==> config.mk <==
export PLATFORM = ihp-sg13g2
export DESIGN_NAME = mem_stage_ctrl_flat
export DESIGN_NICKNAME = d
export VERILOG_FILES = /design/src/rtl/mem_stage_ctrl_if.sv /design/src/rtl/mem_stage_ctrl.sv /design/src/flat_wrapper.sv
export SDC_FILE = /design/constraint.sdc
export NUM_CORES = 1
export LEC_CHECK = 0
export ABC_AREA = 1
export BUFFER_PORTS_ARGS = -buffer_cell sg13g2_buf_2
export CORE_MARGIN = 24
export CORE_UTILIZATION = 40
export DETAILED_ROUTE_END_ITERATION = 8
export GPL_ROUTABILITY_DRIVEN = 0
export PLACE_DENSITY_LB_ADDON = 0.3
export SLEW_MARGIN = 0
export SYNTH_ARGS = -nofsm -noshare
export SYNTH_HDL_FRONTEND = slang
export SYNTH_SLANG_ARGS = --single-unit
export TNS_END_PERCENT = 5
==> constraint.sdc <==
create_clock -name clock -period 1.1 [get_ports clock]
set_input_delay 0.165 -clock clock [delete_from_list [all_inputs] [get_ports clock]]
set_output_delay 0.165 -clock clock [all_outputs]
set_load 0.005 [all_outputs]
==> src/rtl/mem_stage_ctrl_if.sv <==
// Data-memory bus between the MEM-stage controller (master) and the data memory (slave).
// Valid/ready request channel plus a single-cycle response pulse.
interface mem_stage_ctrl_if #(
  parameter int ADDR_W = 32
);
  logic              dmem_req_valid;
  logic              dmem_req_ready;
  logic              dmem_req_we;
  logic [ADDR_W-1:0] dmem_req_addr;
  logic [31:0]       dmem_req_wdata;
  logic [3:0]        dmem_req_be;
  logic              dmem_rsp_valid;
  logic [31:0]       dmem_rsp_rdata;

  modport master (
    output dmem_req_valid, dmem_req_we, dmem_req_addr, dmem_req_wdata, dmem_req_be,
    input  dmem_req_ready, dmem_rsp_valid, dmem_rsp_rdata
  );

  modport slave (
    input  dmem_req_valid, dmem_req_we, dmem_req_addr, dmem_req_wdata, dmem_req_be,
    output dmem_req_ready, dmem_rsp_valid, dmem_rsp_rdata
  );
endinterface

==> src/rtl/mem_stage_ctrl.sv <==
// MEM-stage controller: issues one data-memory access per load/store, stalls upstream while
// it is outstanding, and hands a registered, extended writeback value to MEM/WB.
module mem_stage_ctrl #(
  parameter int TIMEOUT_CYCLES = 64,
  parameter int ADDR_W         = 32
) (
  input  logic                clock,
  input  logic                reset,
  input  logic                ex_valid,
  input  logic [6:0]          ex_opcode,
  input  logic [31:0]         ex_instruction,
  input  logic [31:0]         ex_alu_result,
  input  logic [31:0]         ex_b_val,
  input  logic [4:0]          ex_rd,
  output logic                stall_out,
  mem_stage_ctrl_if.master    dmem,
  output logic                wb_valid,
  output logic [31:0]         wb_value,
  output logic [4:0]          wb_rd,
  output logic                wb_regwrite,
  output logic                misaligned,
  output logic                bus_error
);
  localparam logic [6:0] OP_LOAD  = 7'b0000011;
  localparam logic [6:0] OP_STORE = 7'b0100011;
  localparam int         CNT_W    = $clog2(TIMEOUT_CYCLES + 1);
  // Abort once TIMEOUT_CYCLES-1 cycles have been spent in REQ+WAIT (counter starts at 0).
  localparam logic [CNT_W-1:0] TMO_LAST = CNT_W'(TIMEOUT_CYCLES - 2);

  typedef enum logic [1:0] {S_IDLE, S_REQ, S_WAIT} state_t;

  state_t            state_q;
  logic              req_valid_q, we_q;
  logic [ADDR_W-1:0] addr_q;
  logic [31:0]       wdata_q;
  logic [3:0]        be_q;
  logic [2:0]        f3_q;
  logic [1:0]        off_q;
  logic [4:0]        rd_q;
  logic [CNT_W-1:0]  tmo_q;
  logic              wb_valid_q, wb_regwrite_q, misaligned_q, bus_error_q;
  logic [31:0]       wb_value_q;
  logic [4:0]        wb_rd_q;

  logic [2:0]  f3;
  logic        is_ld, is_st, is_mem, legal, algn, accept, tmo_last;
  logic [3:0]  be_d;
  logic [31:0] wdata_d, rsh, ld_val;
  logic        unused_instr;

  assign unused_instr = ^{ex_instruction[31:15], ex_instruction[11:0]};

  always_comb begin
    f3     = ex_instruction[14:12];
    is_ld  = (ex_opcode == OP_LOAD);
    is_st  = (ex_opcode == OP_STORE);
    is_mem = is_ld | is_st;
    legal  = 1'b0;
    case (f3)
      3'b000, 3'b001, 3'b010: legal = 1'b1;
      3'b100, 3'b101:         legal = is_ld;
      default:                legal = 1'b0;
    endcase
    algn = 1'b0;
    case (f3[1:0])
      2'b00:   algn = 1'b1;
      2'b01:   algn = ~ex_alu_result[0];
      2'b10:   algn = (ex_alu_result[1:0] == 2'b00);
      default: algn = 1'b0;
    endcase
    accept = reset && (state_q == S_IDLE) && ex_valid && is_mem && legal && algn;
    be_d    = 4'b1111;
    wdata_d = ex_b_val;
    case (f3[1:0])
      2'b00: begin be_d = 4'b0001 << ex_alu_result[1:0]; wdata_d = {4{ex_b_val[7:0]}};  end
      2'b01: begin be_d = 4'b0011 << ex_alu_result[1:0]; wdata_d = {2{ex_b_val[15:0]}}; end
      default: ;
    endcase
  end

  // Load lane select: shift the addressed byte/half down to bit 0, then extend.
  always_comb begin
    rsh    = dmem.dmem_rsp_rdata >> {off_q, 3'b000};
    ld_val = dmem.dmem_rsp_rdata;
    case (f3_q)
      3'b000:  ld_val = {{24{rsh[7]}}, rsh[7:0]};
      3'b001:  ld_val = {{16{rsh[15]}}, rsh[15:0]};
      3'b100:  ld_val = {24'h0, rsh[7:0]};
      3'b101:  ld_val = {16'h0, rsh[15:0]};
      default: ld_val = dmem.dmem_rsp_rdata;
    endcase
  end

  assign tmo_last  = (tmo_q == TMO_LAST);
  assign stall_out = accept || (state_q != S_IDLE);

  always_ff @(posedge clock or negedge reset) begin
    if (!reset) begin
      state_q       <= S_IDLE;
      req_valid_q   <= 1'b0;
      we_q          <= 1'b0;
      addr_q        <= '0;
      wdata_q       <= '0;
      be_q          <= '0;
      f3_q          <= '0;
      off_q         <= '0;
      rd_q          <= '0;
      tmo_q         <= '0;
      wb_valid_q    <= 1'b0;
      wb_value_q    <= '0;
      wb_rd_q       <= '0;
      wb_regwrite_q <= 1'b0;
      misaligned_q  <= 1'b0;
      bus_error_q   <= 1'b0;
    end else begin
      wb_valid_q    <= 1'b0;
      wb_regwrite_q <= 1'b0;
      misaligned_q  <= 1'b0;
      bus_error_q   <= 1'b0;
      case (state_q)
        S_IDLE: if (ex_valid) begin
          if (accept) begin
            state_q     <= S_REQ;
            req_valid_q <= 1'b1;
            we_q        <= is_st;
            addr_q      <= {ex_alu_result[ADDR_W-1:2], 2'b00};
            off_q       <= ex_alu_result[1:0];
            wdata_q     <= wdata_d;
            be_q        <= be_d;
            f3_q        <= f3;
            rd_q        <= ex_rd;
            tmo_q       <= '0;
          end else begin
            // Non-memory pass-through, or a rejected (misaligned/reserved) access.
            wb_valid_q    <= 1'b1;
            wb_value_q    <= ex_alu_result;
            wb_rd_q       <= ex_rd;
            wb_regwrite_q <= !is_mem && (ex_rd != 5'd0);
            misaligned_q  <= is_mem;
          end
        end
        S_REQ: begin
          tmo_q <= tmo_q + 1'b1;
          if (tmo_last) begin
            state_q     <= S_IDLE;
            req_valid_q <= 1'b0;
            wb_valid_q  <= 1'b1;
            bus_error_q <= 1'b1;
            wb_value_q  <= '0;
            wb_rd_q     <= rd_q;
          end else if (dmem.dmem_req_ready) begin
            state_q     <= S_WAIT;
            req_valid_q <= 1'b0;
          end
        end
        S_WAIT: begin
          tmo_q <= tmo_q + 1'b1;
          // A response coincident with the timeout completes normally.
          if (dmem.dmem_rsp_valid) begin
            state_q       <= S_IDLE;
            wb_valid_q    <= 1'b1;
            wb_rd_q       <= rd_q;
            wb_value_q    <= we_q ? 32'h0 : ld_val;
            wb_regwrite_q <= !we_q && (rd_q != 5'd0);
          end else if (tmo_last) begin
            state_q     <= S_IDLE;
            wb_valid_q  <= 1'b1;
            bus_error_q <= 1'b1;
            wb_value_q  <= '0;
            wb_rd_q     <= rd_q;
          end
        end
        default: state_q <= S_IDLE;
      endcase
    end
  end

  assign dmem.dmem_req_valid = req_valid_q;
  assign dmem.dmem_req_we    = we_q;
  assign dmem.dmem_req_addr  = addr_q;
  assign dmem.dmem_req_wdata = wdata_q;
  assign dmem.dmem_req_be    = be_q;

  assign wb_valid    = wb_valid_q;
  assign wb_value    = wb_value_q;
  assign wb_rd       = wb_rd_q;
  assign wb_regwrite = wb_regwrite_q;
  assign misaligned  = misaligned_q;
  assign bus_error   = bus_error_q;
endmodule

==> src/flat_wrapper.sv <==
// flat-port wrapper written by rule: the top's interface ports become plain ports
module mem_stage_ctrl_flat 
#(
  parameter int TIMEOUT_CYCLES = 64,
  parameter int ADDR_W         = 32
)
  (clock, reset, ex_valid, ex_opcode, ex_instruction, ex_alu_result, ex_b_val, ex_rd, stall_out, wb_valid, wb_value, wb_rd, wb_regwrite, misaligned, bus_error, dmem_dmem_req_valid, dmem_dmem_req_we, dmem_dmem_req_addr, dmem_dmem_req_wdata, dmem_dmem_req_be, dmem_dmem_req_ready, dmem_dmem_rsp_valid, dmem_dmem_rsp_rdata);
  mem_stage_ctrl_if #(.ADDR_W(ADDR_W)) dmem_i ();
  input  logic clock;
  input  logic reset;
  input  logic ex_valid;
  input  logic [6:0] ex_opcode;
  input  logic [31:0] ex_instruction;
  input  logic [31:0] ex_alu_result;
  input  logic [31:0] ex_b_val;
  input  logic [4:0] ex_rd;
  output logic stall_out;
  output logic wb_valid;
  output logic [31:0] wb_value;
  output logic [4:0] wb_rd;
  output logic wb_regwrite;
  output logic misaligned;
  output logic bus_error;
  output wire logic [$bits(dmem_i.dmem_req_valid)-1:0] dmem_dmem_req_valid;
  output wire logic [$bits(dmem_i.dmem_req_we)-1:0] dmem_dmem_req_we;
  output wire logic [$bits(dmem_i.dmem_req_addr)-1:0] dmem_dmem_req_addr;
  output wire logic [$bits(dmem_i.dmem_req_wdata)-1:0] dmem_dmem_req_wdata;
  output wire logic [$bits(dmem_i.dmem_req_be)-1:0] dmem_dmem_req_be;
  input wire logic [$bits(dmem_i.dmem_req_ready)-1:0] dmem_dmem_req_ready;
  input wire logic [$bits(dmem_i.dmem_rsp_valid)-1:0] dmem_dmem_rsp_valid;
  input wire logic [$bits(dmem_i.dmem_rsp_rdata)-1:0] dmem_dmem_rsp_rdata;
  assign dmem_dmem_req_valid = dmem_i.dmem_req_valid;
  assign dmem_dmem_req_we = dmem_i.dmem_req_we;
  assign dmem_dmem_req_addr = dmem_i.dmem_req_addr;
  assign dmem_dmem_req_wdata = dmem_i.dmem_req_wdata;
  assign dmem_dmem_req_be = dmem_i.dmem_req_be;
  assign dmem_i.dmem_req_ready = dmem_dmem_req_ready;
  assign dmem_i.dmem_rsp_valid = dmem_dmem_rsp_valid;
  assign dmem_i.dmem_rsp_rdata = dmem_dmem_rsp_rdata;
  mem_stage_ctrl #(.TIMEOUT_CYCLES(TIMEOUT_CYCLES), .ADDR_W(ADDR_W)) u_core (.clock(clock), .reset(reset), .ex_valid(ex_valid), .ex_opcode(ex_opcode), .ex_instruction(ex_instruction), .ex_alu_result(ex_alu_result), .ex_b_val(ex_b_val), .ex_rd(ex_rd), .stall_out(stall_out), .dmem(dmem_i), .wb_valid(wb_valid), .wb_value(wb_value), .wb_rd(wb_rd), .wb_regwrite(wb_regwrite), .misaligned(misaligned), .bus_error(bus_error));
endmodule
==> flow_metrics.py, run 1 <==
metrics = {
    "outcome": {
        "status": "finished, violations left",
        "violations": "fanout limit, setup timing",
    },
    "floorplan": {
        "fp.coreArea_um2": 29800,
        "placementRows": 45,
        "fp.dieW_um": 224,
        "tap_cells": 0,
        "io_pins": 257,
        "die_h_um": 224,
        "dieArea_um2": 50000,
        "floorplan.initialDensity_pct": 41.4,
    },
    "synthesis": {
        "synth-compound-area-share_pct": 11.1,
        "synth_cell_types": 30,
        "seq_area_frac_synth_pct": 50.8,
        "synth-xor-area-share_pct": 0.118,
        "yosys_register_bits": 128,
        "syn_inst": 799,
        "synthTopCellsByCount": "nand2_1, dfrbpq_1, o21ai_1, inv_1, a21oi_1",
        "synth_mux_area_share_pct": 4.85,
        "netlist_area_um2": 12300,
        "yosys.area.top_type_share_pct": 50.8,
        "syn_avg_cell_area_um2": 15.4,
        "synth_top_area_cell": "dfrbpq_1",
        "synth_simple_gate_area_share_pct": 24.9,
        "synth_comb_area_leader": "simple AND/OR/NAND/NOR gates",
        "synth_most_common_cell": "nand2_1",
        "yosysWarnings": 1,
        "synthFlopType": "dfrbpq_1",
        "synth_area_leaders": "dfrbpq_1, nand2_1, o21ai_1, mux2_1, a21oi_1",
    },
    "timing": {
        "final_max_slew_viol_count": 0,
        "max_freq_mhz": 731,
        "hold_viol": 0,
        "fin_crit_sh_pct": 124,
        "finalWorstSetupSlack_ns": -0.268,
        "final.setup.tns_ns": -20.97,
        "tightest_slew_ns": 0.238,
        "fin_skew_ns": 0.00660,
        "rsz0062_at_grt": "true",
        "drv_fanout": 1,
        "slew_headroom_pct": 90.5,
        "period_minus_slack_ns": 1.37,
        "setup_viol": 128,
    },
    "cts": {
        "cts_tree": "built",
        "cts_buffers": 49,
        "clock_sinks": 128,
        "cts_root_buf": "buf_8",
        "htree_levels": 5,
        "path_clk_slew_ns": 0.02,
        "cts_buffer_depth": 3,
        "clk_latency_ns": 0.37,
    },
    "routing": {
        "drc": 0,
        "wl_per_cell_um": 28.5,
        "dr.pass1.iters": 4,
        "drt_iter0_markers": 324,
        "dr_wl_metal3_um": 17400,
        "num_vias": 6879,
        "detail-route-antenna-nets": 0,
        "wirelength_um": 35800,
        "viasPerCell": 5.46,
        "metal4WireLength_um": 600,
        "drt-metal2-wl_um": 17800,
    },
    "cells_and_area": {
        "instances_no_fill": 1259,
        "fin_nets": 1406,
        "seqCellArea_um2": 6280,
        "areaGrowthSynthToFinish_pct": 46.7,
        "num_antenna_cells": 0,
        "layout-drive-gt1-share_pct": 30.0,
        "n_fill_cell": 1560,
        "multi_input_area_um2": 5090,
    },
    "setup_path": {
        "path_cells": "nor2_2 -> inv_2 -> nor2_2 -> nand3_1 -> inv_1 -> nand2_2 -> buf_8 -> nand2_2 -> buf_2",
        "critPathCaptureType": "output pin",
        "cpLargestDelayFamily": "simple AND/OR/NAND/NOR gates",
        "cp_data_required_time_ns": 0.94,
        "path_class": "flip-flop to output pin",
        "path_buf_inv": 4,
        "cp_slowest_stage_delay_ns": 0.18,
        "crit_slowest_cell": "dfrbpq_2",
        "critical_path.max_fanout": 2,
        "startpoint_type": "flip-flop",
        "crit_arrival_ns": 1.20,
    },
    "global_routing": {
        "grt_pass1_vias": 7273,
        "grt_pass1_wl_um": 52500,
        "grt_antenna_before_repair": 0,
        "grt_max_degree": 17,
        "overflow": 0,
        "grt_usage_pct": 9.28,
    },
    "placed_design": {
        "dpl.hpwl_um": 28200,
        "dpl.cell_count": 1140,
        "io_buffers": 225,
        "place_ws_ns": -0.323,
    },
    "job": {
        "drv_cap": 0,
    },
    "power_and_ir_drop": {
        "irDropWorstVdd_mv": 31.7,
        "leakagePower_nw": 883,
        "power.total_mw": 13.7,
        "power_density_nw_per_um2": 758,
    },
    "min_path": {
        "hold_path.class": "input pin to flip-flop",
    },
}
[cells in the final DEF, fill, tap and decap left out, drive strengths merged]
cell type	instances
a221oi	7
nor2	48
and2	2
a21oi	45
nand3	35
nand3b	2
buf	459
nand4	8
nand2b	4
a22oi	15
nor4	2
tielo	2
inv	58
a21o	1
o21ai	75
xor2	1
nor2b	32
mux2	33
nor3	13
dfrbpq	128
nand2	243
dlygate4sd3	46
[registers in the layout (all words and copies together) (netlist names), 2 cells and up]
register,cells
u_core.state_q,2
u_core.dmem.dmem_req_addr,30
u_core.dmem.dmem_req_wdata,32
u_core.wb_value,32
u_core.f3_q,3
u_core.dmem.dmem_req_be,4
u_core.off_q,2
u_core.wb_rd,5
u_core.tmo_q,7
u_core.rd_q,5
[cell families (layout without fill, tap and decap cells)]
kind of cell           Yosys count  count (layout)
XOR/XNOR                         1               1
AO/OA/AOI/OAI                  143             143
multiplexers                    33              33
buffers and inverters          104             563
other                            1               2
flip-flops                     128             128
AND/OR/NAND/NOR                389             389
[tightest hold or removal path, cell delays in order]
cell     delay, ns
buf_2         0.06
a21oi_1       0.08
o21ai_1       0.05
[area by class of cell]
| cell class | count | area share, % |
|---|---|---|
| Multi-Input combinational cell | 566 | 28.1 |
| Tie cell | 2 | 0.0802 |
| Inverter | 58 | 1.96 |
| Timing Repair Buffer | 456 | 26.9 |
| Clock buffer | 49 | 8.31 |
| Sequential cell | 128 | 34.7 |
[where the power goes]
group          internal, mW  switching, mW
combinational         0.550          0.522
clock                  4.30           1.73
sequential             6.52         0.0889
[worst paths after layout]
check | depth (start not counted) | end | startpoint | slack, ns
worst max-delay path | 9 | stall_out | u_core.state_q[0]$_DFFE_PN0P_ | -0.27
worst min-delay path | 3 | u_core.dmem.dmem_req_wdata[17]$_DFFE_PN0P_ | ex_b_val[17] | 0.02
worst max register to register | 12 | u_core.dmem.dmem_req_wdata[0]$_DFFE_PN0P_ | u_core.state_q[0]$_DFFE_PN0P_ | -0.21
worst min register to register | 2 | u_core.dmem.dmem_req_wdata[17]$_DFFE_PN0P_ | u_core.dmem.dmem_req_wdata[17]$_DFFE_PN0P_ | 0.28
max in group asynchronous | 5 | u_core.dmem.dmem_req_wdata[21]$_DFFE_PN0P_ | reset | 0.37
min in group asynchronous | 3 | u_core.dmem.dmem_req_wdata[24]$_DFFE_PN0P_ | reset | 0.28
[stage by stage]
stage	hold slack (ns)	area (um2)	util, %
floorplan	0.262	12400	-
global placement	0.275	15300	51.2
detailed placement	0.280	15300	51.2
CTS	0.000273	18000	60.3
global route	0.00469	18100	60.7
finish	0.0249	18100	60.7
[layer usage]
layer / vias to the layer above / track usage, % / part of all wire [%]
Metal1: 3654 / - / -
Metal2: 3141 / 21.4 / 50
Metal3: 82 / 16.1 / 49
Metal4: 2 / 0.103 / 1.7
Metal5: - / 0.0205 / 0.047
[what timing repair did]
| item | in CTS | in global routing |
|---|---|---|
| cloned | 0 | 0 |
| endpoints found under the hold margin | 44 | 2 |
| setup buffers | 20 | 8 |
| pin swaps | 11 | 4 |
| hold buffers | 44 | 2 |
| resized for setup | 50 | 9 |
| endpoints found under the setup margin | 126 | 129 |
No activity file was read; power rests on OpenSTA's default activity.
==> run 2: changes to the inputs <==
--- a/config.mk
+++ b/config.mk
@@ -7,11 +7,13 @@
 export LEC_CHECK = 0
 export ABC_AREA = 1
 export BUFFER_PORTS_ARGS = -buffer_cell sg13g2_buf_2
+export CORE_ASPECT_RATIO = 1.1
 export CORE_MARGIN = 24
 export CORE_UTILIZATION = 40
 export DETAILED_ROUTE_END_ITERATION = 8
 export GPL_ROUTABILITY_DRIVEN = 0
 export PLACE_DENSITY_LB_ADDON = 0.3
+export SETUP_SLACK_MARGIN = 0.1
 export SLEW_MARGIN = 0
 export SYNTH_ARGS = -nofsm -noshare
 export SYNTH_HDL_FRONTEND = slang
==> run 2 against run 1 <==
The run still ends with fanout limit, setup timing unresolved. Core utilization shrank 1.1 points. Critical path depth unchanged. Global-route usage fell by 0.23 points. Largest cell class unchanged. Clock skew rose by 0.0090 ns. Highest routed layer is now Metal4. Via count increased by 0.25%. Combinational power about the same. Largest power group unchanged. Register-to-register slack got worse by 0.09 ns. Critical endpoint unchanged.
==> flow_metrics.py, run 2 (synthesis gave the netlist of run 1 again) <==
metrics = {
    "outcome": {
        "status": "finished, violations left",
        "violations": "fanout limit, setup timing",
    },
    "floorplan": {
        "fp.coreArea_um2": 30300,
        "dieArea_um2": 50000,
        "fp.dieW_um": 215,
        "tap_cells": 0,
        "io_pins": 257,
        "floorplan.initialDensity_pct": 40.7,
        "placementRows": 48,
        "die_h_um": 232,
    },
    "global_routing": {
        "grt_pass1_wl_um": 50400,
        "overflow": 0,
        "grt_usage_pct": 9.05,
        "grt_max_degree": 17,
        "grt_antenna_before_repair": 0,
        "grt_pass1_vias": 7089,
    },
    "cts": {
        "clock_sinks": 128,
        "path_clk_slew_ns": 0.02,
        "cts_tree": "built",
        "clk_latency_ns": 0.37,
        "htree_levels": 5,
        "cts_buffer_depth": 3,
        "cts_buffers": 49,
        "cts_root_buf": "buf_8",
    },
    "placed_design": {
        "dpl.hpwl_um": 27900,
        "dpl.cell_count": 1140,
        "io_buffers": 225,
    },
    "timing": {
        "finalWorstSetupSlack_ns": -0.313,
        "period_minus_slack_ns": 1.41,
        "drv_fanout": 1,
        "rsz0062_at_grt": "true",
        "tightest_slew_ns": 0.247,
        "final.setup.tns_ns": -12.26,
        "setup_viol": 124,
        "hold_viol": 0,
        "fin_skew_ns": 0.0156,
        "max_freq_mhz": 708,
        "fin_crit_sh_pct": 128,
        "final_max_slew_viol_count": 0,
        "slew_headroom_pct": 90.2,
        "holdWs_ns": 0.0154,
    },
    "setup_path": {
        "cp_data_required_time_ns": 0.94,
        "critPathCaptureType": "output pin",
        "crit_arrival_ns": 1.25,
        "startpoint_type": "flip-flop",
        "critical_path.max_fanout": 4,
        "path_class": "flip-flop to output pin",
    },
    "job": {
        "drv_cap": 0,
    },
    "routing": {
        "drc": 0,
        "dr.pass1.iters": 4,
        "viasPerCell": 5.48,
        "drt-metal2-wl_um": 17600,
        "wl_per_cell_um": 28.1,
        "wirelength_um": 35300,
        "detail-route-antenna-nets": 0,
        "num_vias": 6896,
        "dr_wl_metal3_um": 16500,
        "drt_iter0_markers": 342,
        "metal4WireLength_um": 1250,
    },
    "power_and_ir_drop": {
        "irDropWorstVdd_mv": 14.4,
        "p_int_mw": 11.4,
        "swShare_pct": 16.8,
        "power_density_nw_per_um2": 757,
        "power.total_mw": 13.7,
        "seqPwrFrac_pct": 48.4,
        "leakagePower_nw": 913,
        "pwr-share-clk_pct": 43.7,
        "power.switching_mw": 2.30,
        "combPwrFrac_pct": 7.9,
    },
    "cells_and_area": {
        "seqCellArea_um2": 6280,
        "final_common_cell": "buf_2",
        "n_fill_cell": 1620,
        "final_cell_mix": "buf_2, nand2_1, dfrbpq_1, buf_1, o21ai_1",
        "fin_nets": 1406,
        "areaGrowthSynthToFinish_pct": 46.5,
        "num_antenna_cells": 0,
        "layout-drive-gt1-share_pct": 31.3,
        "instances_no_fill": 1259,
        "postLayoutCoreUtil_pct": 59.7,
        "multi_input_area_um2": 5160,
    },
    "min_path": {
        "hold_path.class": "input pin to flip-flop",
    },
}
## run 2: changes by cell type in the layout (fill, tap and decap cells not counted), sizes merged
cell         previous run  this run
buf                   459       461
dlygate4sd3            46        44
## run 2: power groups by stage
stage | combinational, mW | sequential (mW) | clock, mW
6_report | 1.08 | 6.62 | 5.99
5_1_grt | 1.19 | 6.64 | 6.28
4_1_cts | 1.05 | 6.61 | 6.07
3_5_place_dp | 0.942 | 6.65 | 0
3_3_place_gp | 0.929 | 6.65 | 0
2_1_floorplan | 0.394 | 6.64 | 0
## run 2: path summary, 6_finish.rpt
check / start / endpoint / slack, ns / cells after the start
max reg2reg: u_core.state_q[0]$_DFFE_PN0P_ / u_core.wb_regwrite$_DFF_PN0_ / -0.30 / 17
max: u_core.state_q[0]$_DFFE_PN0P_ / stall_out / -0.31 / 9
min in group asynchronous: reset / u_core.dmem.dmem_req_wdata[9]$_DFFE_PN0P_ / 0.22 / 2
min: ex_alu_result[7] / u_core.dmem.dmem_req_addr[7]$_DFFE_PN0P_ / 0.02 / 3
max in group asynchronous: reset / u_core.dmem.dmem_req_we$_DFFE_PN0P_ / 0.33 / 4
min reg2reg: u_core.dmem.dmem_req_addr[14]$_DFFE_PN0P_ / u_core.dmem.dmem_req_addr[14]$_DFFE_PN0P_ / 0.29 / 2
## run 2: area by class of cell
class | count | area share [%]
inverter | 58 | 2.00
timing repair buffer | 456 | 26.4
tie | 2 | 0.0803
sequential | 128 | 34.7
multi-input combinational | 566 | 28.5
clock buffer | 49 | 8.32
## run 2: stage by stage
stage,instance area (um2),worst slack [ns]
after global placement,15300,-0.187
after global routing,18100,-0.446
after detailed placement,15300,-0.198
after CTS,17700,-0.303
after floorplan,12400,0.0371
final,18100,-0.313
## run 2: repair_timing
action | CTS | global route
gates resized for setup | 9 | 58
hold buffers | 43 | 1
endpoints found under the setup margin | 128 | 128
setup buffers | 19 | 7
endpoints found under the hold margin | 44 | 1
pin swaps | 4 | 12
## run 2: routing by layer
metal	part of all wire (%)	GRT usage (%)
Metal5	0	0
Metal4	3.5	0.366
Metal3	47	15.2
Metal2	50	21.2
## run 2: worst max-delay path, stage by stage (launching register included)
cell and delay [ns]:
dfrbpq_2 0.19, nor2_2 0.08, inv_2 0.04, nor2_2 0.09, nand3_1 0.12, inv_1 0.07, nand2_2 0.08, buf_2 0.10
nand2_2 0.05, buf_2 0.08
==> run 3: changes to the inputs <==
--- a/config.mk
+++ b/config.mk
@@ -12,7 +12,7 @@
 export CORE_UTILIZATION = 40
 export DETAILED_ROUTE_END_ITERATION = 8
 export GPL_ROUTABILITY_DRIVEN = 0
-export PLACE_DENSITY_LB_ADDON = 0.3
+export PLACE_DENSITY = 0.77
 export SETUP_SLACK_MARGIN = 0.1
 export SLEW_MARGIN = 0
 export SYNTH_ARGS = -nofsm -noshare
==> run 3 against run 2 <==
The run still ends with fanout limit, setup timing unresolved. Clock power is essentially flat. Largest cell class unchanged. Non-clock buffer count down 19. Clock skew about the same. Register-to-register slack improved by 0.06 ns. Combinational power about the same. Total power hardly changed. Maximum frequency rose by 4.2%. Sequential share of layout area rose by 0.15 points. Highest routed layer unchanged. First-iteration DRC count up 16%. Routed wire length increased by 0.76%. Die area did not move. Global-route usage up 0.13 points.
==> flow_metrics.py, run 3 (synthesis gave the netlist of run 1 again) <==
metrics = {
    "cells_and_area": {
        "final_common_cell": "buf_2",
        "num_antenna_cells": 0,
        "areaGrowthSynthToFinish_pct": 45.8,
        "fin_nets": 1387,
        "final_cell_mix": "buf_2, nand2_1, dfrbpq_1, buf_1, o21ai_1",
        "postLayoutCoreUtil_pct": 59.4,
        "instances_no_fill": 1240,
        "layout-drive-gt1-share_pct": 31.5,
    },
    "timing": {
        "drv_fanout": 1,
        "final_max_slew_viol_count": 0,
        "holdWs_ns": 0.00519,
        "fin_skew_ns": 0.0160,
        "period_minus_slack_ns": 1.36,
        "finalWorstSetupSlack_ns": -0.255,
        "rsz0062_at_grt": "true",
        "hold_viol": 0,
        "fin_crit_sh_pct": 123,
        "max_freq_mhz": 738,
        "tightest_slew_ns": 0.245,
        "setup_viol": 121,
        "slew_headroom_pct": 90.2,
    },
    "setup_path": {
        "startpoint_type": "flip-flop",
        "ff2ff_path_depth": 16,
        "critPathCaptureType": "output pin",
        "crit_arrival_ns": 1.19,
        "r2r_start": "u_core.state_q[0]$_DFFE_PN0P_",
        "critical_path.max_fanout": 4,
        "path_class": "flip-flop to output pin",
        "r2r_slack_ns": -0.24,
        "r2r-end": "u_core.wb_regwrite$_DFF_PN0_",
        "cp_data_required_time_ns": 0.94,
    },
    "job": {
        "drv_cap": 0,
    },
    "routing": {
        "detail-route-antenna-nets": 0,
        "drt_iter0_markers": 397,
        "viasPerCell": 5.65,
        "wl_per_cell_um": 28.7,
        "dr.pass1.iters": 4,
        "num_vias": 7002,
        "drc": 0,
        "wirelength_um": 35600,
    },
    "cts": {
        "cts_root_buf": "buf_8",
        "clk_latency_ns": 0.37,
        "path_clk_slew_ns": 0.02,
        "cts_buffer_depth": 3,
        "clock_sinks": 128,
        "cts_buffers": 49,
        "htree_levels": 5,
        "cts_tree": "built",
    },
    "placed_design": {
        "dpl.hpwl_um": 27900,
        "place_ws_ns": -0.282,
        "dpl.cell_count": 1133,
        "io_buffers": 225,
    },
    "min_path": {
        "min_from": "ex_alu_result[12]",
        "whs_path_depth": 3,
        "hold_end": "u_core.dmem.dmem_req_addr[12]$_DFFE_PN0P_",
        "hold_path.class": "input pin to flip-flop",
    },
    "floorplan": {
        "placementRows": 48,
        "floorplan.initialDensity_pct": 40.7,
        "die_h_um": 232,
        "dieArea_um2": 50000,
        "fp.coreArea_um2": 30300,
        "io_pins": 257,
        "fp.dieW_um": 215,
        "tap_cells": 0,
    },
    "global_routing": {
        "grt_use_metal4_pct": 0.226,
        "grt_max_degree": 17,
        "grt_pass1_vias": 7100,
        "gr-max-usage-layer": "Metal2",
        "grt_use_metal3_pct": 15.0,
        "grt_antenna_before_repair": 0,
        "overflow": 0,
        "gr-usage-metal2_pct": 22.2,
        "grt_usage_pct": 9.19,
        "grt_pass1_wl_um": 51200,
    },
    "outcome": {
        "status": "finished, violations left",
        "violations": "fanout limit, setup timing",
    },
    "power_and_ir_drop": {
        "leakagePower_nw": 933,
        "irDropWorstVdd_mv": 12.5,
        "power_density_nw_per_um2": 761,
    },
}
==> run 3: cell types whose count changed in the layout (fill, tap and decap cells not counted), sizes merged <==
cell,change
buf,-13
dlygate4sd3,-6
==> run 3: what timing repair did <==
item	CTS	global route
setup buffers	17	3
pin swaps	4	19
resized for setup	27	50
hold buffers	35	3
endpoints found under the setup margin	128	128
hold endpoints to repair	36	3
==> run 3: final cells by class <==
type	instances	area [um2]
fill	1535	12300
sequential	128	6280
multi-input combinational	566	5140
inverter	58	361
tie	2	14.5
timing repair buffer	437	4700
clock buffer	49	1500
==> run 3: worst max path at each step <==
stage,startpoint,endpoint,cells past startpoint
finish,u_core.state_q[0]$_DFFE_PN0P_,stall_out,10
global route,u_core.state_q[0]$_DFFE_PN0P_,stall_out,10
CTS,u_core.state_q[1]$_DFFE_PN0P_,stall_out,9
detailed placement,ex_opcode[6],u_core.dmem.dmem_req_addr[30]$_DFFE_PN0P_,9
global placement,ex_opcode[2],u_core.dmem.dmem_req_addr[30]$_DFFE_PN0P_,9
floorplan,ex_opcode[2],u_core.dmem.dmem_req_addr[19]$_DFFE_PN0P_,8
==> run 3: per-layer routing <==
| layer | wire (um) | share of wire, % |
|---|---|---|
| Metal3 | 16500 | 46 |
| Metal5 | 0 | 0 |
| Metal4 | 1340 | 3.8 |
| Metal2 | 17800 | 50 |
==> run 3: worst max-delay path, stage by stage, from the launching register on <==
cell and delay [ns]:
dfrbpq_2 0.19, nor2_2 0.07, inv_2 0.04, nor2_2 0.06, buf_1 0.08, nand3_1 0.06
inv_1 0.05, nand2_2 0.07, buf_8 0.09, nand2_2 0.04, buf_2 0.08
==> run 3: where the power goes <==
| group | internal, mW | switching [mW] |
|---|---|---|
| Clock | 4.30 | 1.71 |
| Sequential | 6.52 | 0.0911 |
| Combinational | 0.537 | 0.530 |
| Total | 11.4 | 2.33 |
==> run 3: stage by stage <==
stage | instance area [um2] | TNS, ns | power [mW]
4_1_cts | 17600 | -10.87 | 13.7
3_3_place_gp | 15300 | -27.90 | 7.58
2_1_floorplan | 12400 | 0 | 7.03
5_1_grt | 18000 | -28.97 | 14.1
6_report | 18000 | -17.26 | 13.7
3_5_place_dp | 15300 | -29.95 | 7.60
